$ cat src/rtl/uart_pkg.sv
// Shared UART definitions: frame state encoding and parity selection constants.
// Imported by both the transmitter and the receiver.
package uart_pkg;

    typedef enum logic [2:0] {
        IDLE,
        START,
        DATA,
        PARITY,
        STOP
    } uart_state_t;

    localparam logic PARITY_ODD  = 1'b0;
    localparam logic PARITY_EVEN = 1'b1;

endpackage

$ cat src/rtl/uart_tx.sv
// UART transmitter: frames one word as start, LSB-first data, optional parity and stop bits.
// Bit timing comes from an external phase accumulator held in reset while the line is idle.
module uart_tx #(
    parameter int UART_SIZE = 8,
    parameter int STOP_BITS = 1
) (
    input  logic                 clk,
    input  logic                 reset,
    input  logic                 baud_tick,
    output logic                 phase_accum_reset,
    input  logic [UART_SIZE-1:0] tx_data,
    input  logic                 tx_valid,
    output logic                 tx_ready,
    input  logic                 parity_enable,
    input  logic                 parity_type,
    input  logic                 CTS,
    output logic                 tx_busy,
    output logic                 tx_done,
    output logic                 TX
);
    import uart_pkg::*;

    localparam int                 CNT_W     = $clog2(UART_SIZE) + 1;
    localparam logic [CNT_W-1:0]   LAST_BIT  = CNT_W'(UART_SIZE - 1);
    localparam logic               LAST_STOP = 1'(STOP_BITS - 1);

    uart_state_t            state;
    uart_state_t            next_state;
    logic [UART_SIZE-1:0]   shift_reg;
    logic [CNT_W-1:0]       bit_cnt;
    logic                   stop_cnt;
    logic                   parity_en_q;
    logic                   parity_bit;
    logic                   ready_en;
    logic                   tx_reg;
    logic                   tx_next;
    logic                   done_reg;
    logic                   done_next;
    logic                   accept;

    // ready_en keeps tx_ready low through the first edge after reset releases
    assign tx_ready          = ready_en && (state == IDLE) && CTS;
    assign accept            = tx_valid && tx_ready;
    assign tx_busy           = (state != IDLE);
    assign phase_accum_reset = (state == IDLE);
    assign tx_done           = done_reg;
    assign TX                = tx_reg;

    always_ff @(posedge clk) begin
        if (!reset) begin
            state    <= IDLE;
            tx_reg   <= 1'b1;
            done_reg <= 1'b0;
            ready_en <= 1'b0;
        end else begin
            state    <= next_state;
            tx_reg   <= tx_next;
            done_reg <= done_next;
            ready_en <= 1'b1;
        end
    end

    // tx_next is the line level for the state being entered, so TX stays a pure register
    always_comb begin
        next_state = state;
        tx_next    = 1'b1;
        done_next  = 1'b0;
        case (state)
            IDLE: begin
                if (accept) begin
                    next_state = START;
                    tx_next    = 1'b0;
                end
            end
            START: begin
                tx_next = 1'b0;
                if (baud_tick) begin
                    next_state = DATA;
                    tx_next    = shift_reg[0];
                end
            end
            DATA: begin
                tx_next = shift_reg[0];
                if (baud_tick) begin
                    if (bit_cnt == LAST_BIT) begin
                        if (parity_en_q) begin
                            next_state = PARITY;
                            tx_next    = parity_bit;
                        end else begin
                            next_state = STOP;
                            tx_next    = 1'b1;
                        end
                    end else begin
                        tx_next = shift_reg[1];
                    end
                end
            end
            PARITY: begin
                tx_next = parity_bit;
                if (baud_tick) begin
                    next_state = STOP;
                    tx_next    = 1'b1;
                end
            end
            STOP: begin
                if (baud_tick && (stop_cnt == LAST_STOP)) begin
                    next_state = IDLE;
                    done_next  = 1'b1;
                end
            end
            default: next_state = IDLE;
        endcase
    end

    // Parity is resolved at accept time so only one bit has to be held for the frame
    always_ff @(posedge clk) begin
        if (!reset) begin
            shift_reg   <= '0;
            bit_cnt     <= '0;
            stop_cnt    <= 1'b0;
            parity_en_q <= 1'b0;
            parity_bit  <= 1'b0;
        end else if (accept) begin
            shift_reg   <= tx_data;
            bit_cnt     <= '0;
            stop_cnt    <= 1'b0;
            parity_en_q <= parity_enable;
            parity_bit  <= (^tx_data) ^ (parity_type == PARITY_ODD);
        end else if (baud_tick) begin
            if (state == DATA) begin
                shift_reg <= shift_reg >> 1;
                bit_cnt   <= bit_cnt + CNT_W'(1);
            end
            if (state == STOP) begin
                stop_cnt <= stop_cnt + 1'b1;
            end
        end
    end

endmodule
$ cat config.mk
export PLATFORM = ihp-sg13g2
export DESIGN_NAME = uart_tx
export DESIGN_NICKNAME = d
export VERILOG_FILES = /design/src/rtl/uart_pkg.sv /design/src/rtl/uart_tx.sv
export SDC_FILE = /design/constraint.sdc
export NUM_CORES = 1
export LEC_CHECK = 0
export BUFFER_PORTS_ARGS = -buffer_cell sg13g2_buf_4
export CAP_MARGIN = 0
export CORE_MARGIN = 30
export CORE_UTILIZATION = 56
export DETAILED_ROUTE_END_ITERATION = 8
export PLACE_DENSITY = 0.9
export REMOVE_ABC_BUFFERS = 1
export SLEW_MARGIN = 40
export SYNTH_ARGS = -nofsm -noshare
export SYNTH_HDL_FRONTEND = slang
export SYNTH_SLANG_ARGS = --single-unit
$ cat constraint.sdc
create_clock -name clk -period 1.27 [get_ports clk]
set_clock_uncertainty 0.1 [all_clocks]
set_input_delay 0.254 -clock clk [delete_from_list [all_inputs] [get_ports clk]]
set_output_delay 0.254 -clock clk [all_outputs]
set_load 0.02 [all_outputs]
==> results.md, run 1 <==
* Maximum fanout along the worst path at 6
* Core area at 3770 um2
* Place WS at -0.0102 ns
* Initial antenna violation count at 0
* Critical path class: flip-flop to flip-flop
* Tcrit/Tclk final at 0.951
* Post-Layout Cell Count at 183
* Vias in the first global route at 1017
* Final WL at around 4.2 mm
* Fin area at between 2000 and 3000 um2
* Avg WL per Cell at 22.7 um
* DRT Pass-1 Iters at 4
* Crit-path cells: buf_1 > nor2_1 > or2_1 > mux2_1 > o21ai_1 > a221oi_1
* Pwr Density at 658 nW/um2
* Setup WS post-layout at 0.0617 ns
* Clock Latency Late Sink at ~0.21 ns
* Worst Path Required at 1.23 ns
* Metal2 Wirelength at 2.20 mm
* Slew @ Worst Pin at 0.239 ns
* Synth area leaders: dfrbpq_1, xnor2_1, a21oi_1, buf_8, nand2_1
* First-iteration detailed-routing DRC count at 77
* Synth cell types at 32
* Diode count at 0
* Yosys top cell by area: dfrbpq_1
* CP arrival at about 1.2 ns
* Tap cell count at 0
* Clock Tree Buf Depth at 2
* Crit path from: state[0]
* Vias/cell at 5.75
* Num CTS Buffers at 5
* Metal4 routed WL at 237 um
* Antenna Nets Post-Route at 0
* Dominant synthesized flop cell: dfrbpq_1
* Hold Crit Start: reset
* Metal3 wire length at 1.72 mm
* Final setup fails at 0
* Max Fclk at 828 MHz
* Nets@finish at 197
* Mapped Area at between 2000 and 2500 um2
* CTS root buf: buf_2
* TritonCTS clock tree: done
* Post-route minimum period at 1.21 ns
* Critical Path Start Type: flip-flop
* Seq/Total Area, Yosys at 0.462
* Area share of the largest cell type after synthesis at 0.462
* Die width at ~120 um
* GR Overflow Total at 0
* Gpl congestion at 0.540
* Largest register FFs at 8
* Nature of the critical path endpoint: flip-flop
* Setup TNS at 0 ns
* Cells after Synth at 130
* Share of cells above drive strength 1 at 0.191
* Drt drc at 0
* R2R Path Start: state[0]
* Final slew viol count at 0
* Die height at 123 um
* Initial Util at 0.590
* Synth warn at 1
* Cell total after placement at 172
* Worst vdd ir at 0.00427 V
* Placement Cell Area at about 2600 um2
* Clk pin slew, worst setup/hold paths at 0.06 ns
* FP Rows at 16
* Max-fanout violation count at 0
* Hold crit path type: input pin to flip-flop
* Vias at 1053
* Total global-route track usage at 0.0385
* First-pass GRT wire length at ~6.6 mm
* CP peak stage delay at 0.24 ns
* Die Area at 15100 um2
* Dpl hpwl at 3.37 mm
* Num ports at 20
* Clk sinks at 21
* Fin. Hold Viols at 0
* #FFs+latches synth at 21
* Largest net degree at the start of global routing at 9
* Lkg Pwr at 82.9 nW
* Synthesis-to-finish area growth at 19.8%
* Status: completed
* Max-cap violations at 0
* RSZ-0062 raised after global routing: false
* Syn avg cell area at 17.1 um2
* Hold_buf cts at 0
* Slowest CP cell: dfrbpq_1
* Port buffer count at 19
* H-tree Lvls at 2
* Max-Slew Margin vs Limit at 0.905
==> Yosys cell counts, types with 4 or more instances <==
library cell  instances
a21oi_1              11
a22oi_1               7
buf_8                 4
dfrbpq_1             21
inv_1                 6
nand2_1              12
nand3_1               4
nor2_1                9
o21ai_1               8
xnor2_1               9
==> critical path: cells and delay by family, from the launching register on <==
kind	cells	cell delay [ns]
AO/OA/AOI/OAI	2	0.18
buffers and inverters	1	0.15
flip-flops	1	0.24
multiplexers	1	0.12
AND/OR/NAND/NOR	2	0.28
==> cell type report <==
| cell class | instances | area [um2] |
|---|---|---|
| fillers | 185 | 1110 |
| clock buffers | 5 | 45.4 |
| tie cells | 21 | 152 |
| inverters | 7 | 39.9 |
| flip-flops and latches | 21 | 1030 |
| repair buffers | 32 | 386 |
| clock inverters | 3 | 16.3 |
| multi-input cells | 94 | 996 |
==> cells by family (layout without fill, tap and decap cells) <==
group | after synthesis | in the layout | synth area share
mux | 2 | 2 | 0.0171
other cells | 1 | 21 | 0.00326
buf+inv | 14 | 47 | 0.0872
flops | 21 | 21 | 0.462
xor+xnor | 12 | 12 | 0.0782
compound gates | 31 | 31 | 0.143
simple gates | 49 | 49 | 0.209
==> metal layers <==
metal | vias to the layer above | track usage | part of all wire
Metal5 | - | 0 | 0
Metal4 | 0 | 0 | 0.057
Metal3 | 41 | 0.0561 | 0.41
Metal2 | 466 | 0.103 | 0.53
Metal1 | 546 | - | -
==> metrics by stage <==
stage / power (mW) / hold slack [ns] / utilization
2_1_floorplan: 1.30 / 0.164 / -
3_3_place_gp: 1.48 / 0.175 / 0.684
3_5_place_dp: 1.50 / 0.188 / 0.684
4_1_cts: 1.75 / 0.0574 / 0.706
5_1_grt: 1.83 / 0.0373 / 0.707
6_report: 1.75 / 0.0611 / 0.707
==> final timing paths <==
kind / to / slack [ns] / cells past startpoint
max: state[0] / 0.06 / 6
min: ready_en / 0.06 / 1
max reg2reg: state[0] / 0.06 / 6
min reg2reg: tx_done / 0.21 / 1
==> layout by cell type, fill, tap and decap left out <==
| cell | n |
|---|---|
| nand2b_1 | 2 |
| nor3_2 | 2 |
| a21oi_1 | 11 |
| a22oi_1 | 7 |
| inv_1 | 9 |
| nor4_2 | 1 |
| nand3_1 | 4 |
| and2_1 | 1 |
| buf_8 | 1 |
| xnor2_1 | 9 |
| nand3b_1 | 2 |
| mux2_1 | 1 |
| nor2_1 | 9 |
| xor2_1 | 3 |
| buf_4 | 19 |
| inv_2 | 1 |
| nand2_1 | 12 |
| nand2_2 | 2 |
| and4_1 | 1 |
| nor3_1 | 2 |
| a21o_1 | 2 |
| buf_1 | 12 |
| nor2_2 | 2 |
| and3_1 | 3 |
| dfrbpq_1 | 20 |
| tiehi | 21 |
| or2_1 | 3 |
| nor2b_1 | 2 |
| dfrbpq_2 | 1 |
| buf_2 | 5 |
| nand4_1 | 1 |
| mux2_2 | 1 |
| o21ai_1 | 8 |
| a221oi_1 | 3 |
==> where the power goes <==
group	internal [mW]	total [mW]	switching, mW
Clock	0.0858	0.234	0.148
Combinational	0.232	0.504	0.272
Sequential	0.973	1.02	0.0431
==> repair_timing <==
item / in CTS / in global routing
gates cloned: 0 / 0
pin swaps: 1 / 0
setup buffers: 3 / 0
resized for setup: 0 / 1
endpoints found under the setup margin: 1 / 2
No activity file was read; power rests on OpenSTA's default activity.
==> run 2, diff against run 1 <==
MAX_ROUTING_LAYER = Metal4   (was unset)
==> run 2 against run 1 <==
Net effect: first-iteration DRC count increased by 18%; count of clock-buffer cells in the layout unchanged; cell count unchanged; sequential share of layout area unchanged; sequential power about the same; setup slack improved by 0.0019 ns; register-to-register slack about the same; final area unchanged; critical path depth unchanged; sequential cell count unchanged; core utilization unchanged; maximum frequency increased by 0.16%; largest power group unchanged; highest routed layer unchanged.
==> results.md, run 2 (synthesis results as in run 1) <==
* Status: completed
* Antenna Nets Post-Route at 0
* Slew @ Worst Pin at roughly 0.24 ns
* RSZ-0062 raised after global routing: false
* Nets@finish at approximately 200
* Place WS at -0.0102 ns
* Core area at 3770 um2
* Die height at 123 um
* # fillers at around 190
* Gpl congestion at 0.675
* Critical Path Start Type: flip-flop
* Final setup fails at 0
* H-tree Lvls at 2
* Initial antenna violation count at 0
* Dpl hpwl at 3.37 mm
* Nature of the critical path endpoint: flip-flop
* Top Metal Used: Metal4
* Hold_buf cts at 0
* Post-route minimum period at roughly 1.2 ns
* Port buffer count at 19
* Num CTS Buffers at 5
* Largest net degree at the start of global routing at 9
* DRT Pass-1 Iters at 4
* Tap cell count at 0
* Setup slack, reg-to-reg at about 0.064 ns
* Total global-route track usage at 0.0534
* Max Fclk at 829 MHz
* FP Rows at 16
* Tcrit/Tclk final at 0.950
* Metal2 Wirelength at around 2.3 mm
* Setup WS post-layout at approximately 0.064 ns
* Fin. Hold Viols at 0
* Multi-input logic area at between 900 and 1000 um2
* Hold endpoint: ready_en
* R2R Path Start: state[0]
* TritonCTS clock tree: done
* GR Overflow Total at 0
* Lkg Pwr at 82.9 nW
* Metal4 routed WL at 98 um
* First-pass GRT wire length at 6.64 mm
* Worst Path Required at 1.23 ns
* Metal3 wire length at 1.72 mm
* Commonest cells after routing, fill and taps aside: tiehi, dfrbpq_1, buf_4, nand2_1, buf_1
* Vias at 1037
* Die width at 123 um
* Maximum fanout along the worst path at 6
* Final slew viol count at 0
* Vias in the first global route at 1024
* Initial Util at 0.590
* Hold crit path type: input pin to flip-flop
* Register area at 1030 um2
* Clk sinks at 21
* Pwr Density at roughly 660 nW/um2
* Max-cap violations at 0
* Placement Cell Area at 2580 um2
* First-iteration detailed-routing DRC count at 91
* Critical path class: flip-flop to flip-flop
* Largest register FFs at 8
* Worst hold path stage count at 1
* Vias/cell at 5.67
* Die Area at 15100 um2
* Max-Slew Margin vs Limit at 0.905
* FF-to-FF path depth at 6
* Max-fanout violation count at 0
* Share of cells above drive strength 1 at 0.191
* Fin Hold WS at between 0.06 and 0.07 ns
* Worst vdd ir at 0.00427 V
* CTS root buf: buf_2
* Synthesis-to-finish area growth at 19.8%
* CP arrival at around 1.2 ns
* Clock Latency Late Sink at 0.21 ns
* Diode count at 0
* Most common cell after layout, fill and taps aside: tiehi
* Clk pin slew, worst setup/hold paths at ~0.060 ns
* Fin area at ~2700 um2
* Final WL at 4.15 mm
* Avg WL per Cell at 22.7 um
* Clock Tree Buf Depth at 2
* Reg2reg end: state[0]
* Num ports at 20
* Hold Crit Start: reset
* Drt drc at 0
* Post-Layout Cell Count at 183
* Cell total after placement at approximately 170
==> run 2: cell counts in the layout (fill, tap and decap cells not counted) <==
No cell type changed its count.
==> run 2: area by class of cell <==
type | count | share of cell area
flip-flops and latches | 21 | 0.386
multi-input cells | 94 | 0.373
repair buffers | 32 | 0.145
tie cells | 21 | 0.0571
clock buffers | 5 | 0.0170
inverters | 7 | 0.0150
clock inverters | 3 | 0.00612
==> run 2: worst max path at each step <==
stage | to | slack [ns] | depth (start not counted) | startpoint
after global placement | parity_bit | 0.07 | 7 | tx_valid
after detailed placement | parity_bit | -0.01 | 7 | tx_valid
after CTS | tx_ready | 0.06 | 3 | state[2]
after floorplan | shift_reg[1] | 0.04 | 5 | tx_valid
final | state[0] | 0.06 | 6 | state[0]
after global routing | tx_ready | 0.02 | 3 | state[1]
==> run 2: what timing repair did <==
action | CTS | global route
resized for setup | 0 | 1
setup buffers | 3 | 0
setup endpoints to repair | 1 | 2
pin swaps | 1 | 0
hold endpoints to repair | 0 | 0
==> run 2: report_power, final <==
part / internal, mW / switching, mW / total, mW
Sequential: 0.973 / 0.0436 / 1.02
Clock: 0.0858 / 0.148 / 0.233
Combinational: 0.232 / 0.270 / 0.502
==> run 2: critical path, stage by stage (launching register included) <==
cell and delay, ns:
dfrbpq_1 0.25, buf_1 0.15, nor2_1 0.17, or2_1 0.11
mux2_1 0.12, o21ai_1 0.06, a221oi_1 0.12
==> run 2: metrics by stage <==
step                utilization  total power [mW]  TNS (ns)
floorplan                     -              1.30         0
global placement          0.684              1.48         0
detailed placement        0.684              1.50   -0.0102
CTS                       0.706              1.75         0
global route              0.707              1.83         0
finish                    0.707              1.75         0
==> run 2: metal layers <==
| metal | global-route usage | vias to the layer above |
|---|---|---|
| Metal2 | 0.103 | 461 |
| Metal1 | - | 547 |
| Metal5 | - | - |
| Metal3 | 0.0561 | 29 |
| Metal4 | 0 | 0 |
==> run 3, diff against run 2 <==
BUFFER_PORTS_ARGS = unset   (was -buffer_cell sg13g2_buf_4)
CORE_AREA = 30 30 93 96   (was unset)
CORE_MARGIN = unset   (was 30)
CORE_UTILIZATION = unset   (was 56)
DIE_AREA = 0 0 123 126   (was unset)
DONT_BUFFER_PORTS = 1   (was unset)
PLACE_DENSITY = 0.85   (was 0.9)
==> run 3 against run 2 <==
Net effect: count of clock-buffer cells in the layout unchanged; cell count decreased by 10%; wire length decreased by 2.6%; register-to-register slack about the same; critical path depth unchanged; sequential cell count unchanged; sequential share of layout area increased by 4.5 points; setup slack improved by 0.013 ns; critical endpoint unchanged.
==> results.md, run 3 (synthesis results as in run 1) <==
* Setup WS post-layout at 0.0768 ns
* Antenna Nets Post-Route at 0
* Metal4 routed WL at 115 um
* H-tree Lvls at 2
* Worst vdd ir at 0.00474 V
* Port buffer count at 0
* Most common cell after layout, fill and taps aside: tiehi
* FP Rows at 17
* Crit-path cells: buf_1 > nor2_1 > or2_1 > mux2_1 > o21ai_1 > a221oi_1
* CP Buf/Inv Count at 1
* Maximum fanout along the worst path at 6
* Hold Crit Start: reset
* Placement Cell Area at ~2300 um2
* CP arrival at 1.16 ns
* Clock Latency Late Sink at approximately 0.2 ns
* Layer with the highest usage: Metal2
* Initial antenna violation count at 0
* Critical Path Start Type: flip-flop
* Nets@finish at ~180
* Post-route minimum period at 1.19 ns
* Critical path class: flip-flop to flip-flop
* Slowest CP cell: dfrbpq_2
* Clk pin slew, worst setup/hold paths at approximately 0.070 ns
* Metal2 Use GR at 0.103
* Metal3 wire length at approximately 1.6 mm
* Int Power at 1.21 mW
* Initial Util at 0.555
* Combinational power share at 0.232
* Delay-heaviest family, CP: simple AND/OR/NAND/NOR gates
* Fin area at 2390 um2
* Final slew viol count at 0
* Max-cap violations at 0
* RSZ-0062 raised after global routing: false
* Worst Path Required at 1.23 ns
* First-iteration detailed-routing DRC count at 99
* Core area at 4010 um2
* Clk sinks at 21
* Metal2 Wirelength at 2.32 mm
* Final setup fails at 0
* GR Overflow Total at 0
* Gpl congestion at 0.657
* Metal4 Resource Use GR at 0
* Lkg Pwr at 108 nW
* Final WL at 4.05 mm
* Vias/cell at around 5.9
* Drt drc at 0
* Place WS at between 0.07 and 0.08 ns
* Tcrit/Tclk final at 0.940
* Num CTS Buffers at 5
* R2R Path Start: state[0]
* Clock power frac at 0.144
* Fin. Hold Viols at 0
* Metal3 Usage GRT at 0.0504
* Hold crit path type: input pin to flip-flop
* Post-layout util at 0.597
* Slew @ Worst Pin at around 0.22 ns
* Nature of the critical path endpoint: flip-flop
* Die width at 123 um
* Tap cell count at 0
* Seq pwr share at 0.624
* Vias in the first global route at 937
* Avg WL per Cell at 24.7 um
* Num ports at 20
* Largest net degree at the start of global routing at 9
* Pwr Density at 690 nW/um2
* Clock Tree Buf Depth at 2
* Crit path from: state[0]
* Commonest cells after routing, fill and taps aside: tiehi, dfrbpq_1, nand2_1, a21oi_1, buf_1
* Status: completed
* DRT Pass-1 Iters at 4
* First-pass GRT wire length at between 6 and 7 mm
* Max-fanout violation count at 0
* Switch share at 0.264
* Dpl hpwl at 3.23 mm
* Vias at 966
* Diode count at 0
* Die height at 126 um
* Final Total Pwr at 1.65 mW
* Net Switching at 0.435 mW
* TritonCTS clock tree: done
* CTS root buf: buf_2
* Total global-route track usage at 0.0511
* Largest register FFs at 8
* Setup TNS at 0 ns
* Synthesis-to-finish area growth at 7.50%
* CP peak stage delay at 0.24 ns
* Max-Slew Margin vs Limit at 0.914
* Share of cells above drive strength 1 at 0.116
* Die Area at 15500 um2
* Max Fclk at ~840 MHz
## run 3: cell types whose count changed in the layout (fill, tap and decap cells not counted), sizes merged
cell,delta
buf,-20
dlygate4sd3,+1
## run 3: final timing paths
path / to / slack, ns / cells after the start
setup reg to reg: state[0] / 0.08 / 6
hold / removal: state[2] / 0.05 / 2
setup / recovery: state[0] / 0.08 / 6
hold reg to reg: shift_reg[4] / 0.21 / 2
## run 3: power by group through the flow
stage                     logic [mW]  clock network [mW]  registers (mW)
after floorplan                0.259                   0            1.04
after global routing           0.427               0.268            1.03
after detailed placement       0.364                   0            1.04
final                          0.383               0.237            1.03
after CTS                      0.369               0.243            1.03
after global placement         0.350                   0            1.04
## run 3: metrics by stage
stage / hold WS, ns / instances
2_1_floorplan: 0.164 / 143
3_3_place_gp: 0.188 / 154
3_5_place_dp: 0.189 / 154
4_1_cts: 0.0411 / 163
5_1_grt: 0.0360 / 164
6_report: 0.0474 / 164
## run 3: repair_timing
item                       in CTS  in global routing
hold buffers                    1                  0
resized for setup               0                  3
setup endpoints to repair       0                  8
setup buffers                   0                  1
hold endpoints to repair        1                  0
## run 3: per-layer routing
| metal | up-vias | part of all wire |
|---|---|---|
| Metal5 | - | 0 |
| Metal2 | 429 | 0.57 |
| Metal3 | 32 | 0.40 |
| Metal4 | 0 | 0.028 |
| Metal1 | 505 | - |
## run 3: worst register-to-register path, stage delays in order, from the launching register on
cell and delay, ns:
dfrbpq_2 0.24, buf_1 0.12, nor2_1 0.15, or2_1 0.12, mux2_1 0.13, o21ai_1 0.06
a221oi_1 0.13
## run 3: layout make-up
class                   count  area, um2
flip-flops and latches     21       1030
inverters                   7       39.9
multi-input cells          94       1000
clock buffers               5       45.4
tie cells                  21        152
repair buffers             13        107
fillers                   226       1620
clock inverters             3       16.3
